### src/rtl/instr_encoder.sv
// instr_encoder: packs symbolic instruction requests into 32-bit MIPS words,
// buffers them in a small FIFO and writes them sequentially into instruction
// memory.
//   clk, rst           clock, synchronous active-high reset
//   in_valid/in_ready  request handshake; in_kind selects the instruction
//   in_rs/rt/rd/imm/target  instruction fields (unused fields ignored)
//   restart            clears FIFO, address counter and word count
//   mem_we/mem_ready   memory write handshake; mem_addr/mem_wdata payload
//   word_count         words written since reset/restart (saturating)
//   err_illegal        one-cycle pulse after an accepted illegal kind
module instr_encoder #(
    parameter int unsigned DEPTH     = 4,
    parameter int unsigned ADDR_W    = 10,
    parameter int unsigned BASE_ADDR = 0
) (
    input  logic              clk,
    input  logic              rst,
    input  logic              in_valid,
    output logic              in_ready,
    input  logic [3:0]        in_kind,
    input  logic [4:0]        in_rs,
    input  logic [4:0]        in_rt,
    input  logic [4:0]        in_rd,
    input  logic [15:0]       in_imm,
    input  logic [25:0]       in_target,
    input  logic              restart,
    output logic              mem_we,
    input  logic              mem_ready,
    output logic [ADDR_W-1:0] mem_addr,
    output logic [31:0]       mem_wdata,
    output logic [15:0]       word_count,
    output logic              err_illegal
);

    localparam int unsigned PTR_W = $clog2(DEPTH);
    localparam int unsigned CNT_W = PTR_W + 1;

    logic [31:0]       fifo_q [DEPTH];
    logic [PTR_W-1:0]  rd_ptr_q, rd_ptr_d;
    logic [PTR_W-1:0]  wr_ptr_q, wr_ptr_d;
    logic [CNT_W-1:0]  cnt_q, cnt_d;
    logic [ADDR_W-1:0] addr_q, addr_d;
    logic [15:0]       wc_q, wc_d;
    logic              err_q, err_d;

    logic [31:0] enc_word;
    logic        enc_legal;
    logic        accept;
    logic        push;
    logic        pop;

    // Instruction field packing
    always_comb begin
        enc_word  = 32'h0;
        enc_legal = 1'b1;
        unique case (in_kind)
            4'd0:  enc_word = {6'b000000, in_rs, in_rt, in_rd, 5'b0, 6'b100000};
            4'd1:  enc_word = {6'b000000, in_rs, in_rt, in_rd, 5'b0, 6'b100010};
            4'd2:  enc_word = {6'b000000, in_rs, in_rt, in_rd, 5'b0, 6'b100100};
            4'd3:  enc_word = {6'b000000, in_rs, in_rt, in_rd, 5'b0, 6'b100101};
            4'd4:  enc_word = {6'b000000, in_rs, in_rt, in_rd, 5'b0, 6'b101010};
            4'd5:  enc_word = {6'b001000, in_rs, in_rt, in_imm};
            4'd6:  enc_word = {6'b001100, in_rs, in_rt, in_imm};
            4'd7:  enc_word = {6'b001101, in_rs, in_rt, in_imm};
            4'd8:  enc_word = {6'b001010, in_rs, in_rt, in_imm};
            4'd9:  enc_word = {6'b101011, in_rs, in_rt, in_imm};
            4'd10: enc_word = {6'b100011, in_rs, in_rt, in_imm};
            4'd11: enc_word = {6'b000010, in_target};
            default: enc_legal = 1'b0;
        endcase
    end

    // in_ready reflects registered occupancy only; a pop while full does not free a slot this cycle
    assign in_ready    = (cnt_q != CNT_W'(DEPTH));
    assign mem_we      = (cnt_q != '0);
    assign mem_wdata   = mem_we ? fifo_q[rd_ptr_q] : 32'h0;
    assign mem_addr    = addr_q;
    assign word_count  = wc_q;
    assign err_illegal = err_q;

    assign accept = in_valid & in_ready;
    assign push   = accept & enc_legal & ~restart;
    assign pop    = mem_we & mem_ready & ~restart;

    // Next-state for pointers, occupancy, address and counters
    always_comb begin
        rd_ptr_d = rd_ptr_q;
        wr_ptr_d = wr_ptr_q;
        cnt_d    = cnt_q;
        addr_d   = addr_q;
        wc_d     = wc_q;
        err_d    = 1'b0;
        if (restart) begin
            rd_ptr_d = '0;
            wr_ptr_d = '0;
            cnt_d    = '0;
            addr_d   = ADDR_W'(BASE_ADDR);
            wc_d     = 16'h0;
        end else begin
            err_d = accept & ~enc_legal;
            if (push) begin
                wr_ptr_d = wr_ptr_q + PTR_W'(1);
            end
            if (pop) begin
                rd_ptr_d = rd_ptr_q + PTR_W'(1);
                addr_d   = addr_q + ADDR_W'(4);
                if (wc_q != 16'hFFFF) begin
                    wc_d = wc_q + 16'd1;
                end
            end
            if (push && !pop) begin
                cnt_d = cnt_q + CNT_W'(1);
            end else if (pop && !push) begin
                cnt_d = cnt_q - CNT_W'(1);
            end
        end
    end

    // Control state registers
    always_ff @(posedge clk) begin
        if (rst) begin
            rd_ptr_q <= '0;
            wr_ptr_q <= '0;
            cnt_q    <= '0;
            addr_q   <= ADDR_W'(BASE_ADDR);
            wc_q     <= 16'h0;
            err_q    <= 1'b0;
        end else begin
            rd_ptr_q <= rd_ptr_d;
            wr_ptr_q <= wr_ptr_d;
            cnt_q    <= cnt_d;
            addr_q   <= addr_d;
            wc_q     <= wc_d;
            err_q    <= err_d;
        end
    end

    // FIFO storage needs no reset; empty entries are masked at the output
    always_ff @(posedge clk) begin
        if (!rst && push) begin
            fifo_q[wr_ptr_q] <= enc_word;
        end
    end

endmodule

### config.mk
export PLATFORM = ihp-sg13g2
export DESIGN_NAME = instr_encoder
export DESIGN_NICKNAME = d
export VERILOG_FILES = /design/src/rtl/instr_encoder.sv
export SDC_FILE = /design/constraint.sdc
export NUM_CORES = 1
export LEC_CHECK = 0
export ABC_AREA = 1
export BUFFER_PORTS_ARGS = -buffer_cell sg13g2_buf_2
export CORE_MARGIN = 20
export CORE_UTILIZATION = 44
export CTS_CLUSTER_DIAMETER = 50
export DETAILED_ROUTE_END_ITERATION = 16
export HOLD_SLACK_MARGIN = 0.12
export MAX_ROUTING_LAYER = Metal4
export PLACE_DENSITY = 0.63
export SYNTH_ARGS = -nofsm -noshare
export SYNTH_HDL_FRONTEND = slang
export SYNTH_SLANG_ARGS = --single-unit
### constraint.sdc
create_clock -name clk -period 2.3 [get_ports clk]
set_clock_uncertainty 0.2 [all_clocks]
set_input_delay 0.345 -clock clk [delete_from_list [all_inputs] [get_ports clk]]
set_output_delay 0.345 -clock clk [all_outputs]
set_load 0.01 [all_outputs]
# [After elaboration in Yosys (flattened, before gate mapping)]
# Memory sizes are Yosys's and may differ from the RTL's. A register that Yosys moved wholly into a read port is not among the register bits.
# Index checks and enable logic that the tools add are counted.
[classes] add_sub_neg=6 n_eq_ne=13 n_mux=9 n_bitwise=8 reduce_logical=12
[ops] op="one-hot mux 32 bit (12 select lines)" count=1
[ops] op="two-way mux 32 bit" count=1
[ops] op="adder 16 x 1 -> 16 bit, second input constant" count=1
[ops] op="== test 4 x 3 -> 1 bit, second input constant" count=4
[ops] op="== test 4 bit, second input constant" count=4
[ops] op="inequality test 16 bit, second input constant" count=1
[ops] op="OR reduction 12 bit" count=1
[ops] op="adder 10 x 3 -> 10 bit, second input constant" count=1
[ops] op="== test 4 x 2 -> 1 bit, second input constant" count=2
[ops] op="bitwise AND 1 bit" count=6
[ops] op="two-way mux 3 bit" count=2
[ops] op="adder 2 x 1 -> 2 bit, second input constant" count=2
[ops] op="== test 4 x 1 -> 1 bit, second input constant" count=1
[ops] op="logical NOT 4 bit" count=1
[ops] op="two-way mux 2 bit" count=2
[ops] op="adder 3 x 1 -> 3 bit, second input constant" count=1
[ops] op="logical AND 1 bit" count=3
[ops] op="logical NOT 1 bit" count=3
[ops] op="two-way mux 1 bit" count=3
[ops] op="inequality test 3 bit, second input constant" count=1
[ops] op="nonzero test 3 bit" count=1
[ops] op="subtractor 3 x 1 -> 3 bit, second input constant" count=1
[ops] op="NOT 1 bit" count=2
[ops] op="AND reduction 2 bit" count=1
[ops] op="other kinds (2)" count=2
[totals] regBits=34 ram_bits=128 in_bits=66 out_inout_bits=61 wordCells=55 mem_count=1
[memory_table] memory="fifo_q" depth=4 width=32 rd=1 rd_ports_with_merged_regs=1 wr=1 line="38" source="logic [31:0] fifo_q [DEPTH];"

# [Longest topological paths before layout]
# Gate-level depths: netlist of run 1.
[depth] depth_word=9 mapped_depth=18 mapped_depth_nobuf=18

# [Worst setup path after synthesis of run 1]
# No wires, ideal clock.
[synth_path] path_type="register to register" start="register wc_q[0] (netlist: word_count[0])" end="register wc_q[4] (netlist: word_count[4])" setup_time_ns=0.118 arrival_ns=1.569 required_ns=1.982 setup_slack_ns=0.414 path_stages_with_launch=13 path_buffers=1 synth_period_minus_slack_ns=1.886 path_cell_list="dfrbpq_1 nand2_2 nor3_2 nand4_1 nor3_2 nand4_1 nor3_2 nand3_1 buf_4 nand2_2 inv_8 nor2_2 nor2_2"
[synth_between] elab_chain_cells=2 word_cells_on_any_way=3 cone_classes="add/sub (1); eq/ne (1); reduce/logical (1)"
[synth_lines] element="start: declaration" line="43" source="logic [15:0] wc_q, wc_d;"
[synth_lines] element="start signal: assignment" line="133" source="wc_q <= wc_d;"
[synth_lines] element="parallel branches: the longest is 2 deep, another holds adder 16 x 1 -> 16 bit"
# Several ways; the timed one is not identified.
# A chain may end at the register's enable or synchronous reset.

# [Final worst setup path of run 1]
[layout_path] start="input port in_kind[3]" end="memory fifo_q[3][16]"
[layout_between] elab_chain_cells=8 word_cells_on_any_way=20 cone_classes="eq/ne (11); mux (4); bitwise (2); reduce/logical (3)"
[layout_lines] element="start: declaration" line="20" source="input logic [3:0] in_kind,"
[layout_lines] element="== test 4 bit, or another cell as far along" line="56" source="unique case (in_kind)"
[layout_lines] element="OR reduction 12 bit (no source line)"
[layout_lines] element="two-way mux 1 bit" line="56"
[layout_lines] element="bitwise AND 1 bit (2 in a row)" line="82" source="assign push = accept & enc_legal & ~restart;"
[layout_lines] element="logical AND 1 bit" line="140" source="if (!rst && push) begin"
[layout_lines] element="two-way mux 1 bit" line="140"
[layout_lines] element="two-way mux 1 bit (not written as such)" line="141" source="fifo_q[wr_ptr_q] <= enc_word;"
[layout_lines] element="end: declaration" line="38"
# Parallel ways exist; a longest one is shown, timed or not.

==> results of run 1 <==
## flip-flops by register name (all words and copies together) (netlist names), named ones only
signal       count
cnt_q            3
err_illegal      1
fifo_q         124
mem_addr         8
rd_ptr_q         2
word_count      16
wr_ptr_q         2
## final timing paths
path,from,end,slack (ns),depth (start not counted)
min,fifo_q[2][13]$_DFFE_PP_,fifo_q[2][13]$_DFFE_PP_,0.12,2
max,in_kind[3],fifo_q[3][16]$_DFFE_PP_,0.13,10
min reg2reg,fifo_q[2][13]$_DFFE_PP_,fifo_q[2][13]$_DFFE_PP_,0.12,2
max reg2reg,word_count[0]$_SDFFE_PP0P_,word_count[2]$_SDFFE_PP0P_,0.21,12
## power by group through the flow
stage          sequential (uW)  combinational, uW  clock, uW
3_3_place_gp              4030                391          0
5_1_grt                   4010                732       3150
4_1_cts                   4000                654       3020
2_1_floorplan             4020                276          0
3_5_place_dp              4040                398          0
6_report                  4000                670       2990
## stage by stage
stage	instance area (sq um)	setup WS, ns	TNS, ns	hold slack, ns
finish	20900	0.130	0	0.116
global route	20900	-0.00584	-0.00876	0.124
CTS	20900	0.0326	0	0.120
detailed placement	16900	0.143	0	0.0787
global placement	16900	0.245	0	0.0734
floorplan	15500	0.414	0	0.0657
## synthesized netlist by cell type (3+ instances only)
library cell | number | area [sq um]
dfrbpq_1 | 158 | 7740
a21oi_1 | 134 | 1220
o21ai_1 | 117 | 1060
nand2_1 | 114 | 827
inv_1 | 79 | 430
nor2_1 | 70 | 508
buf_1 | 60 | 435
nand3_1 | 47 | 426
nand2b_1 | 37 | 336
mux2_1 | 24 | 435
a22oi_1 | 17 | 184
nor2_2 | 14 | 152
nor3_1 | 11 | 99.8
xnor2_1 | 11 | 160
nor3_2 | 4 | 65.3
a21o_1 | 3 | 38.1
## cell type report
type	instances	area share
clock buffers	49	0.0718
clock inverters	2	0.000520
inverters	82	0.0222
multi-input cells	613	0.269
flip-flops and latches	158	0.370
tie cells	161	0.0558
repair buffers	378	0.211
## what timing repair did
item,4_1_cts,5_1_grt
setup buffers,0,3
setup endpoints to repair,0,31
endpoints found under the hold margin,111,0
hold buffers,153,0
gates resized for setup,0,13
## tightest hold or removal path: stages (launching register included)
cell	delay [ns]
dfrbpq_1	0.16
inv_1	0.04
o21ai_1	0.07
## logic make-up after synthesis
family	synth area share
buffers and inverters	0.0666
and+or+nand+nor	0.175
AOI/OAI and AO/OA	0.175
other	0.00101
xor gates and xnor gates	0.0111
DFF	0.540
muxes	0.0304
## per-layer routing
metal	vias up	wire (um)
Metal5	-	0
Metal4	0	909
Metal3	142	13600
Metal2	3382	18200
Metal1	4067	-
==> summary.txt, run 1 <==
Clock network
  – H-tree depth: 5
  – Total CTS buffers: 49
  – CTS Buffer Depth: 3
  – CTS root buf: buf_8
  – TritonCTS clock tree: done
  – Worst-Skew Late Latency: 0.37 ns
  – Clock sinks: 158
  – Clock transition at the registers of the reported paths: 0.03 ns

Setup path
  – Cell Chain, Critical Path: buf_2, inv_1, nor2_1, nand2_1, nand2_1, buf_1, a22oi_1, dlygate4sd3_1, a21oi_1, dlygate4sd3_1
  – Critical path's slowest cell: dlygate4sd3_1
  – Setup CP Type: input pin to register
  – Worst setup SP type: input pin
  – CP Max Fanout: 7
  – Buf+Inv Stages, Crit Path: 5
  – Crit path arrival time: 2.22 ns
  – CP max stage delay: 0.47 ns
  – Worst Path Required: 2.35 ns
  – Crit path max-delay family: buffers and inverters
  – Critical path endpoint category: register

Timing
  – Max-slew headroom: 0.860
  – Slew @ Worst Pin: 0.351 ns
  – Final setup viols: 0
  – Fin. max-slew vios: 0
  – Fmax: 461 MHz
  – Period utilisation layout: 0.943
  – Tmin final: 2.17 ns
  – Final hold viol count: 0
  – Max-fanout violation count: 1

Power and ir drop
  – Gate power share: 0.087
  – Pint: 6410 uW
  – Share of power burned in registers: 0.522
  – Total power: 7670 uW
  – Net switching power: 1250 uW
  – Peak supply drop: 11.8 mV
  – Static leakage: 0.836 uW
  – Sw Share: 0.164
  – Clock Power Share: 0.391
  – Pwr per Cell Area: 366 mW/mm^2

GRT
  – Number of global-route vias before repair: 7,842
  – GR Util Metal2: 0.232
  – GR Util Metal4: 0.00219
  – Total track usage: 0.125
  – GR Layer Usage Metal3: 0.136
  – Total grt overflow: 0
  – Initial antenna violation count: 0
  – Busiest grt layer: Metal2
  – First-pass GRT wire length: 50,900 um
  – Largest net degree at the start of global routing: 17

Finish
  – Fillers: 1,661
  – Area of the multi-input gates: 0.00564 sq mm
  – N_diodes: 0
  – Most frequent cells in the layout: dfrbpq_1 (158), tiehi (158), dlygate4sd3_1 (153), buf_2 (138), a21oi_1 (134)
  – P&R area growth vs syn: 46.1%
  – Register area: 0.00774 sq mm
  – Fin nets: 1,509
  – Util after Layout: 0.655
  – Final non-filler cell total: 1,443
  – Share of cells above drive strength 1: 0.152

Die
  – Die W: 220 um
  – Tapcells: 0
  – CORE AREA: 0.0320 sq mm
  – Initial cell density of the core: 0.448
  – Die H: 220 um
  – Top-Level Pins: 127
  – Die area: 0.0486 sq mm
  – Row count: 47

Synthesis
  – Post-Synthesis Cells: 919
  – Mean area per synthesized cell: 15.6 sq um
  – Seq/Total Area, Yosys: 0.540
  – Yosys warning count: 1
  – Post-Synthesis Cell Area: 0.0143 sq mm
  – Synth Flop Type: dfrbpq_1
  – Synth cell types: 30
  – Synthesized flop and latch total: 158

Detailed routing
  – Antenna-violating nets left: 0
  – Routed len/inst: 22.7 um
  – Via density: 5.26
  – Drt pass-1 iters: 4
  – Vias: 7,591
  – Drt total wl: 32,800 um
  – DRC viols: 0
  – DRT iter0 DRCs: 359

Run
  – MaxCap Viol Count: 0

Placement
  – Post-DP HPWL: 22,800 um
  – Port Buffer Count: 123
  – GP Congestion: 0.651
  – DP Cell Count: 1,236

Status
  – Outcome: complete, but fails checks
  – Failing checks: fanout limit

Worst hold path
  – Worst Hold Class: register to register
No activity file was read; power rests on OpenSTA's default activity.
==> run 2: changes to the inputs <==
--- a/config.mk
+++ b/config.mk
@@ -8,12 +8,13 @@
 export ABC_AREA = 1
 export BUFFER_PORTS_ARGS = -buffer_cell sg13g2_buf_2
 export CORE_MARGIN = 20
-export CORE_UTILIZATION = 44
+export CORE_UTILIZATION = 27
 export CTS_CLUSTER_DIAMETER = 50
 export DETAILED_ROUTE_END_ITERATION = 16
+export GPL_TIMING_DRIVEN = 0
 export HOLD_SLACK_MARGIN = 0.12
 export MAX_ROUTING_LAYER = Metal4
-export PLACE_DENSITY = 0.63
+export PLACE_DENSITY = 0.42
 export SYNTH_ARGS = -nofsm -noshare
 export SYNTH_HDL_FRONTEND = slang
 export SYNTH_SLANG_ARGS = --single-unit
==> constraint.sdc (replaced) <==
create_clock -name clk -period 2.05 [get_ports clk]
set_clock_uncertainty 0.2 [all_clocks]
set_input_delay 0.3075 -clock clk [delete_from_list [all_inputs] [get_ports clk]]
set_output_delay 0.3075 -clock clk [all_outputs]
set_load 0.01 [all_outputs]
==> summary.txt, run 2 (same netlist as run 1, synthesis figures left out) <==
Power and ir drop
  – Net switching power: 1460 uW (+16%)
  – Gate power share: 0.089 (+0.002)
  – Pwr per Cell Area: 395 mW/mm^2 (+8.1%)
  – Pint: 7210 uW (+12%)
  – Static leakage: 2.03 uW (+140%)
  – Clock Power Share: 0.393 (+0.002)
  – Share of power burned in registers: 0.517 (-0.005)
  – Peak supply drop: 20.1 mV (+70%)
  – Sw Share: 0.168 (+0.00444)

Clock network
  – Worst-Skew Late Latency: 0.37 ns (about the same)
  – CTS root buf: buf_8
  – TritonCTS clock tree: done
  – Clock transition at the registers of the reported paths: 0.03 ns (about the same)
  – H-tree depth: 5 (unchanged)
  – Clock sinks: 158 (unchanged)
  – Total CTS buffers: 49 (unchanged)
  – CTS Buffer Depth: 3 (unchanged)

Finish
  – Most frequent cells in the layout: dlygate4sd3_1 (173), tiehi (158), buf_2 (156), dfrbpq_1 (151), a21oi_1 (128)
  – Largest register FFs: 124 (unchanged)
  – Finished Cell Area: 0.0219 sq mm (+4.6%)
  – Share of cells above drive strength 1: 0.185 (+0.0332)
  – N_diodes: 0 (unchanged)
  – Leading cell type in the layout, fill and taps excluded: dlygate4sd3_1
  – Fillers: 3,289 (+98%)
  – P&R area growth vs syn: 52.8%
  – Fin nets: 1,569 (+4.0%)
  – Register name with the most flops: fifo_q

GRT
  – Total track usage: 0.106 (-0.0183)
  – Number of global-route vias before repair: 8,484 (+8.2%)
  – Initial antenna violation count: 0 (unchanged)
  – Largest net degree at the start of global routing: 17 (unchanged)
  – Total grt overflow: 0 (unchanged)
  – First-pass GRT wire length: 62,800 um (+23%)

Timing
  – Period utilisation layout: 0.941
  – Final setup viols: 0 (unchanged)
  – Max-slew headroom: 0.874 (+0.0140)
  – Fmax: 518 MHz
  – Final worst slack: 0.121 ns (-0.00924 ns)
  – Slew @ Worst Pin: 0.316 ns (-0.0351 ns)
  – Fin. max-slew vios: 0 (unchanged)
  – Final hold viol count: 0 (unchanged)
  – Max-fanout violation count: 1 (unchanged)
  – Tmin final: 1.93 ns

Detailed routing
  – DRT iter0 DRCs: 312 (-13%)
  – Drt total wl: 42,700 um (+30%)
  – Routed len/inst: 28.4 um (+25%)
  – DRC viols: 0 (unchanged)
  – Drt pass-1 iters: 5 (+1)
  – Via density: 5.29 (+0.59%)
  – Antenna-violating nets left: 0 (unchanged)
  – Vias: 7,953 (+4.8%)

Die
  – Top-Level Pins: 127 (unchanged)
  – CORE AREA: 0.0521 sq mm (+63%)
  – Initial cell density of the core: 0.275 (-0.173)
  – Row count: 60 (+28%)
  – Die area: 0.0731 sq mm (+50%)
  – Tapcells: 0 (unchanged)
  – Die H: 270 um (+23%)
  – Die W: 270 um (+23%)

Placement
  – Port Buffer Count: 123 (unchanged)
  – Dpl ws: -0.558 ns (-0.701 ns)
  – Placed cell area: 0.0170 sq mm (+0.75%)
  – Post-DP HPWL: 31,300 um (+37%)
  – GP Congestion: 0.628 (-3.4%)

Status
  – Failing checks: fanout limit
  – Outcome: complete, but fails checks

Setup path
  – Setup CP Type: register to output port
  – Crit path arrival time: 1.42 ns (-0.80 ns)
  – Worst setup SP type: register
  – Worst Path Required: 1.54 ns (-0.81 ns)
  – CP Max Fanout: 8 (+1)
  – Critical path endpoint category: output port

Worst hold path
  – Worst Hold Class: register to register

Run
  – MaxCap Viol Count: 0 (unchanged)
==> run 2: final cells by class <==
class                      count  area [sq um]  share of cell area
sequential                   158          7750               0.354
multi-input combinational    613          5680               0.259
timing repair buffer         376          4770               0.218
clock buffer                  49          1500              0.0687
tie                          161          1170              0.0533
buffer                        62           553              0.0253
inverter                      82           468              0.0214
clock inverter                 2          10.9            0.000497
==> run 2: final timing paths <==
kind                            slack (ns)  cells after the start                         end                        from
worst max-delay path                  0.12                      8               mem_wdata[19]                    register
worst min-delay path                  0.12                      1      fifo_q[0][3]$_DFFE_PP_      fifo_q[0][3]$_DFFE_PP_
worst max register to register        0.15                     14  word_count[1]$_SDFFE_PP0P_  word_count[2]$_SDFFE_PP0P_
worst min register to register        0.12                      1      fifo_q[0][3]$_DFFE_PP_      fifo_q[0][3]$_DFFE_PP_
==> run 2: per-stage QoR <==
step	std cells	setup TNS (ns)	hold WS, ns	util	total power [uW]
global route	1503	-0.122	0.127	0.420	8940
global placement	1201	-31.92	0.0750	0.318	4980
detailed placement	1256	-47.08	0.0787	0.326	4990
finish	1503	0	0.116	0.420	8660
floorplan	1078	0	0.0657	-	4820
CTS	1493	0	0.120	0.416	8700
==> run 2: layer usage <==
| layer | vias to the layer above | routed length [um] | global-route usage |
|---|---|---|---|
| Metal5 | - | 0 | - |
| Metal3 | 111 | 19700 | 0.131 |
| Metal2 | 3641 | 22100 | 0.180 |
| Metal4 | 0 | 860 | 0.00148 |
| Metal1 | 4201 | - | - |
==> run 2: repair_timing <==
item | in CTS | in global routing
hold endpoints to repair | 132 | 2
gates resized for setup | 69 | 40
pin swaps | 5 | 9
setup buffers | 13 | 13
hold buffers | 174 | 1
endpoints found under the setup margin | 111 | 106
==> run 2: power groups by stage <==
stage / Sequential [uW] / Clock, uW / Combinational (uW)
floorplan: 4510 / 0 / 309
global placement: 4520 / 0 / 455
detailed placement: 4520 / 0 / 469
CTS: 4480 / 3450 / 768
global route: 4490 / 3590 / 850
finish: 4480 / 3410 / 775
==> run 2: worst max-delay path: stages, from the launching register on <==
cell	delay, ns
dfrbpq_2	0.19
inv_1	0.05
buf_2	0.12
buf_8	0.11
buf_2	0.12
buf_8	0.11
nand3_1	0.12
a21oi_1	0.13
buf_2	0.11
==> run 3: changes to the inputs <==
--- a/config.mk
+++ b/config.mk
@@ -6,15 +6,15 @@
 export NUM_CORES = 1
 export LEC_CHECK = 0
 export ABC_AREA = 1
-export BUFFER_PORTS_ARGS = -buffer_cell sg13g2_buf_2
 export CORE_MARGIN = 20
 export CORE_UTILIZATION = 27
 export CTS_CLUSTER_DIAMETER = 50
 export DETAILED_ROUTE_END_ITERATION = 16
+export DONT_BUFFER_PORTS = 1
 export GPL_TIMING_DRIVEN = 0
 export HOLD_SLACK_MARGIN = 0.12
 export MAX_ROUTING_LAYER = Metal4
-export PLACE_DENSITY = 0.42
+export PLACE_DENSITY = 0.39
 export SYNTH_ARGS = -nofsm -noshare
 export SYNTH_HDL_FRONTEND = slang
 export SYNTH_SLANG_ARGS = --single-unit
==> constraint.sdc (replaced) <==
create_clock -name clk -period 2.3 [get_ports clk]
set_clock_uncertainty 0.2 [all_clocks]
set_input_delay 0.345 -clock clk [delete_from_list [all_inputs] [get_ports clk]]
set_output_delay 0.345 -clock clk [all_outputs]
set_load 0.01 [all_outputs]
==> summary.txt, run 3 (same netlist as run 1, synthesis figures left out) <==
Setup path
  – Setup CP Type: register to register
  – CP Max Fanout: 5 (-3)
  – Cell Chain, Critical Path: nand2_2, nor3_2, nand4_1, buf_2, nor3_2, nand4_1, nor3_2, buf_2, a21oi_1, dlygate4sd3_1, o21ai_1, a21oi_1
  – Reg2reg setup slack: 0.12 ns (-0.03 ns)
  – Worst R2R Path Depth: 12 (-2)
  – Worst Path Required: 2.34 ns (+0.80 ns)
  – CP max stage delay: 0.39 ns (+0.20 ns)
  – Most frequent CP cell: nor3_2
  – Worst setup SP type: register
  – Crit path arrival time: 2.22 ns (+0.80 ns)
  – FF-to-FF End: word_count[14]$_SDFFE_PP0P_
  – Reg2reg start: word_count[0]$_SDFFE_PP0P_
  – Critical path's slowest cell: dlygate4sd3_1
  – Critical path endpoint category: register

Clock network
  – CTS root buf: buf_8
  – Worst-Skew Late Latency: 0.37 ns (about the same)
  – Clock sinks: 158 (unchanged)
  – H-tree depth: 5 (unchanged)
  – Clock transition at the registers of the reported paths: 0.03 ns (about the same)
  – Total CTS buffers: 49 (unchanged)
  – CTS Buffer Depth: 3 (unchanged)
  – TritonCTS clock tree: done

Power and ir drop
  – Static leakage: 2.09 uW (+3.1%)
  – Pwr per Cell Area: 373 mW/mm^2 (-5.6%)
  – Peak supply drop: 3.04 mV (-85%)

Timing
  – Period utilisation layout: 0.947
  – Final setup viols: 0 (unchanged)
  – Max-slew headroom: 0.772 (-0.102)
  – Unrepaired setup endpoints after global routing: yes
  – Tmin final: 2.18 ns
  – Slew @ Worst Pin: 0.571 ns (+0.255 ns)
  – Fmax: 459 MHz
  – Fin. max-slew vios: 0 (unchanged)
  – Max-fanout violation count: 1 (unchanged)
  – Final hold viol count: 0 (unchanged)

Die
  – Top-Level Pins: 127 (unchanged)
  – Die H: 270 um (unchanged)
  – Die W: 270 um (unchanged)
  – Tapcells: 0 (unchanged)
  – Row count: 60 (unchanged)
  – Die area: 0.0731 sq mm (unchanged)
  – CORE AREA: 0.0521 sq mm (unchanged)
  – Initial cell density of the core: 0.275 (unchanged)

Finish
  – N_diodes: 0 (unchanged)
  – Most frequent cells in the layout: dlygate4sd3_1 (179), tiehi (158), dfrbpq_1 (155), a21oi_1 (121), o21ai_1 (117)
  – Register name with the most flops: fifo_q
  – Util after Layout: 0.394 (-0.0257)
  – P&R area growth vs syn: 43.5%
  – Final non-filler cell total: 1,373 (-8.6%)
  – Leading cell type in the layout, fill and taps excluded: dlygate4sd3_1
  – Fin nets: 1,439 (-8.3%)
  – Share of cells above drive strength 1: 0.0896 (-0.0954)
  – Largest register FFs: 124 (unchanged)

Placement
  – GP Congestion: 0.632 (+0.53%)
  – Post-DP HPWL: 30,800 um (-1.7%)
  – DP Cell Count: 1,133 (-9.8%)
  – Port Buffer Count: 0 (-100%)

GRT
  – Initial antenna violation count: 0 (unchanged)
  – Total track usage: 0.105 (-0.00123)
  – First-pass GRT wire length: 60,900 um (-2.9%)
  – Total grt overflow: 0 (unchanged)
  – Number of global-route vias before repair: 7,967 (-6.1%)
  – Largest net degree at the start of global routing: 17 (unchanged)

Worst hold path
  – Hold Path Stages: 2 (+1)
  – Worst Hold Class: register to register
  – Hold Path Origin: fifo_q[1][0]$_DFFE_PP_
  – Hold Path Sink: fifo_q[1][0]$_DFFE_PP_

Status
  – Outcome: complete, but fails checks
  – Failing checks: fanout limit

Detailed routing
  – Vias: 7,428 (-6.6%)
  – Routed len/inst: 30.5 um (+7.4%)
  – Drt total wl: 41,900 um (-1.9%)
  – Drt pass-1 iters: 4 (-1)
  – DRT iter0 DRCs: 253 (-19%)
  – Via density: 5.41 (+2.2%)
  – DRC viols: 0 (unchanged)
  – Antenna-violating nets left: 0 (unchanged)

Run
  – MaxCap Viol Count: 0 (unchanged)
run 3: cell count changes in the layout (fill, tap and decap cells not counted), sizes merged:
cell,before,now
buf,314,178
dlygate4sd3,173,179
run 3: timing repair:
| action | 4_1_cts | 5_1_grt |
|---|---|---|
| pin swaps | 0 | 3 |
| setup endpoints to repair | 38 | 82 |
| hold endpoints to repair | 134 | 1 |
| gates cloned | 0 | 0 |
| resized for setup | 21 | 29 |
| setup buffers | 3 | 8 |
| hold buffers | 178 | 1 |
run 3: per-stage QoR:
| stage | power, uW | setup WS (ns) | hold WS (ns) | TNS [ns] | area [sq um] |
|---|---|---|---|---|---|
| after global routing | 7940 | -0.0855 | 0.127 | -0.0855 | 20600 |
| after floorplan | 4290 | 0.414 | 0.0657 | 0 | 15500 |
| after CTS | 7720 | 0.00173 | 0.120 | 0 | 20400 |
| after detailed placement | 4400 | -0.381 | 0.0795 | -20.19 | 15900 |
| after global placement | 4390 | -0.446 | 0.0775 | -19.73 | 15500 |
| final | 7680 | 0.122 | 0.115 | 0 | 20600 |
run 3: routing by layer:
layer   wire, um  global-route usage
Metal2     22700               0.186
Metal4       729             0.00219
Metal3     18400               0.123
Metal5         0                   -
run 3: area by class of cell:
type | count | area (sq um)
Clock buffer | 49 | 1500
Sequential cell | 158 | 7750
Tie cell | 161 | 1170
Inverter | 82 | 463
Buffer | 63 | 486
Fill cell | 3345 | 31600
Multi-Input combinational cell | 613 | 5700
Timing Repair Buffer | 245 | 3480
Clock inverter | 2 | 10.9
run 3: how the worst max path moves through the flow:
stage                                     startpoint                     endpoint  slack (ns)  depth (start not counted)
final                     word_count[0]$_SDFFE_PP0P_  word_count[14]$_SDFFE_PP0P_        0.12                         12
after global routing           cnt_q[0]$_SDFFE_PP0P_      fifo_q[3][27]$_DFFE_PP_       -0.09                         12
after CTS                                   register                 mem_wdata[7]       0.002                          9
after detailed placement                  in_kind[3]      fifo_q[0][21]$_DFFE_PP_       -0.38                          8
after global placement                    in_kind[3]       fifo_q[0][5]$_DFFE_PP_       -0.45                          7
after floorplan           word_count[0]$_SDFFE_PP0P_   word_count[4]$_SDFFE_PP0P_        0.41                         12
run 3: critical path: cells and delay by family, from the launching register on:
family / cells / cell delay, ns
buf+inv: 3 / 0.62
flops: 1 / 0.24
simple gates: 6 / 0.81
compound gates: 3 / 0.17
run 3: report_power, final:
group          total [uW]  internal (uW)  switching, uW
registers            3990           3950           47.8
clock network        3030           2060            967
logic                 651            381            271
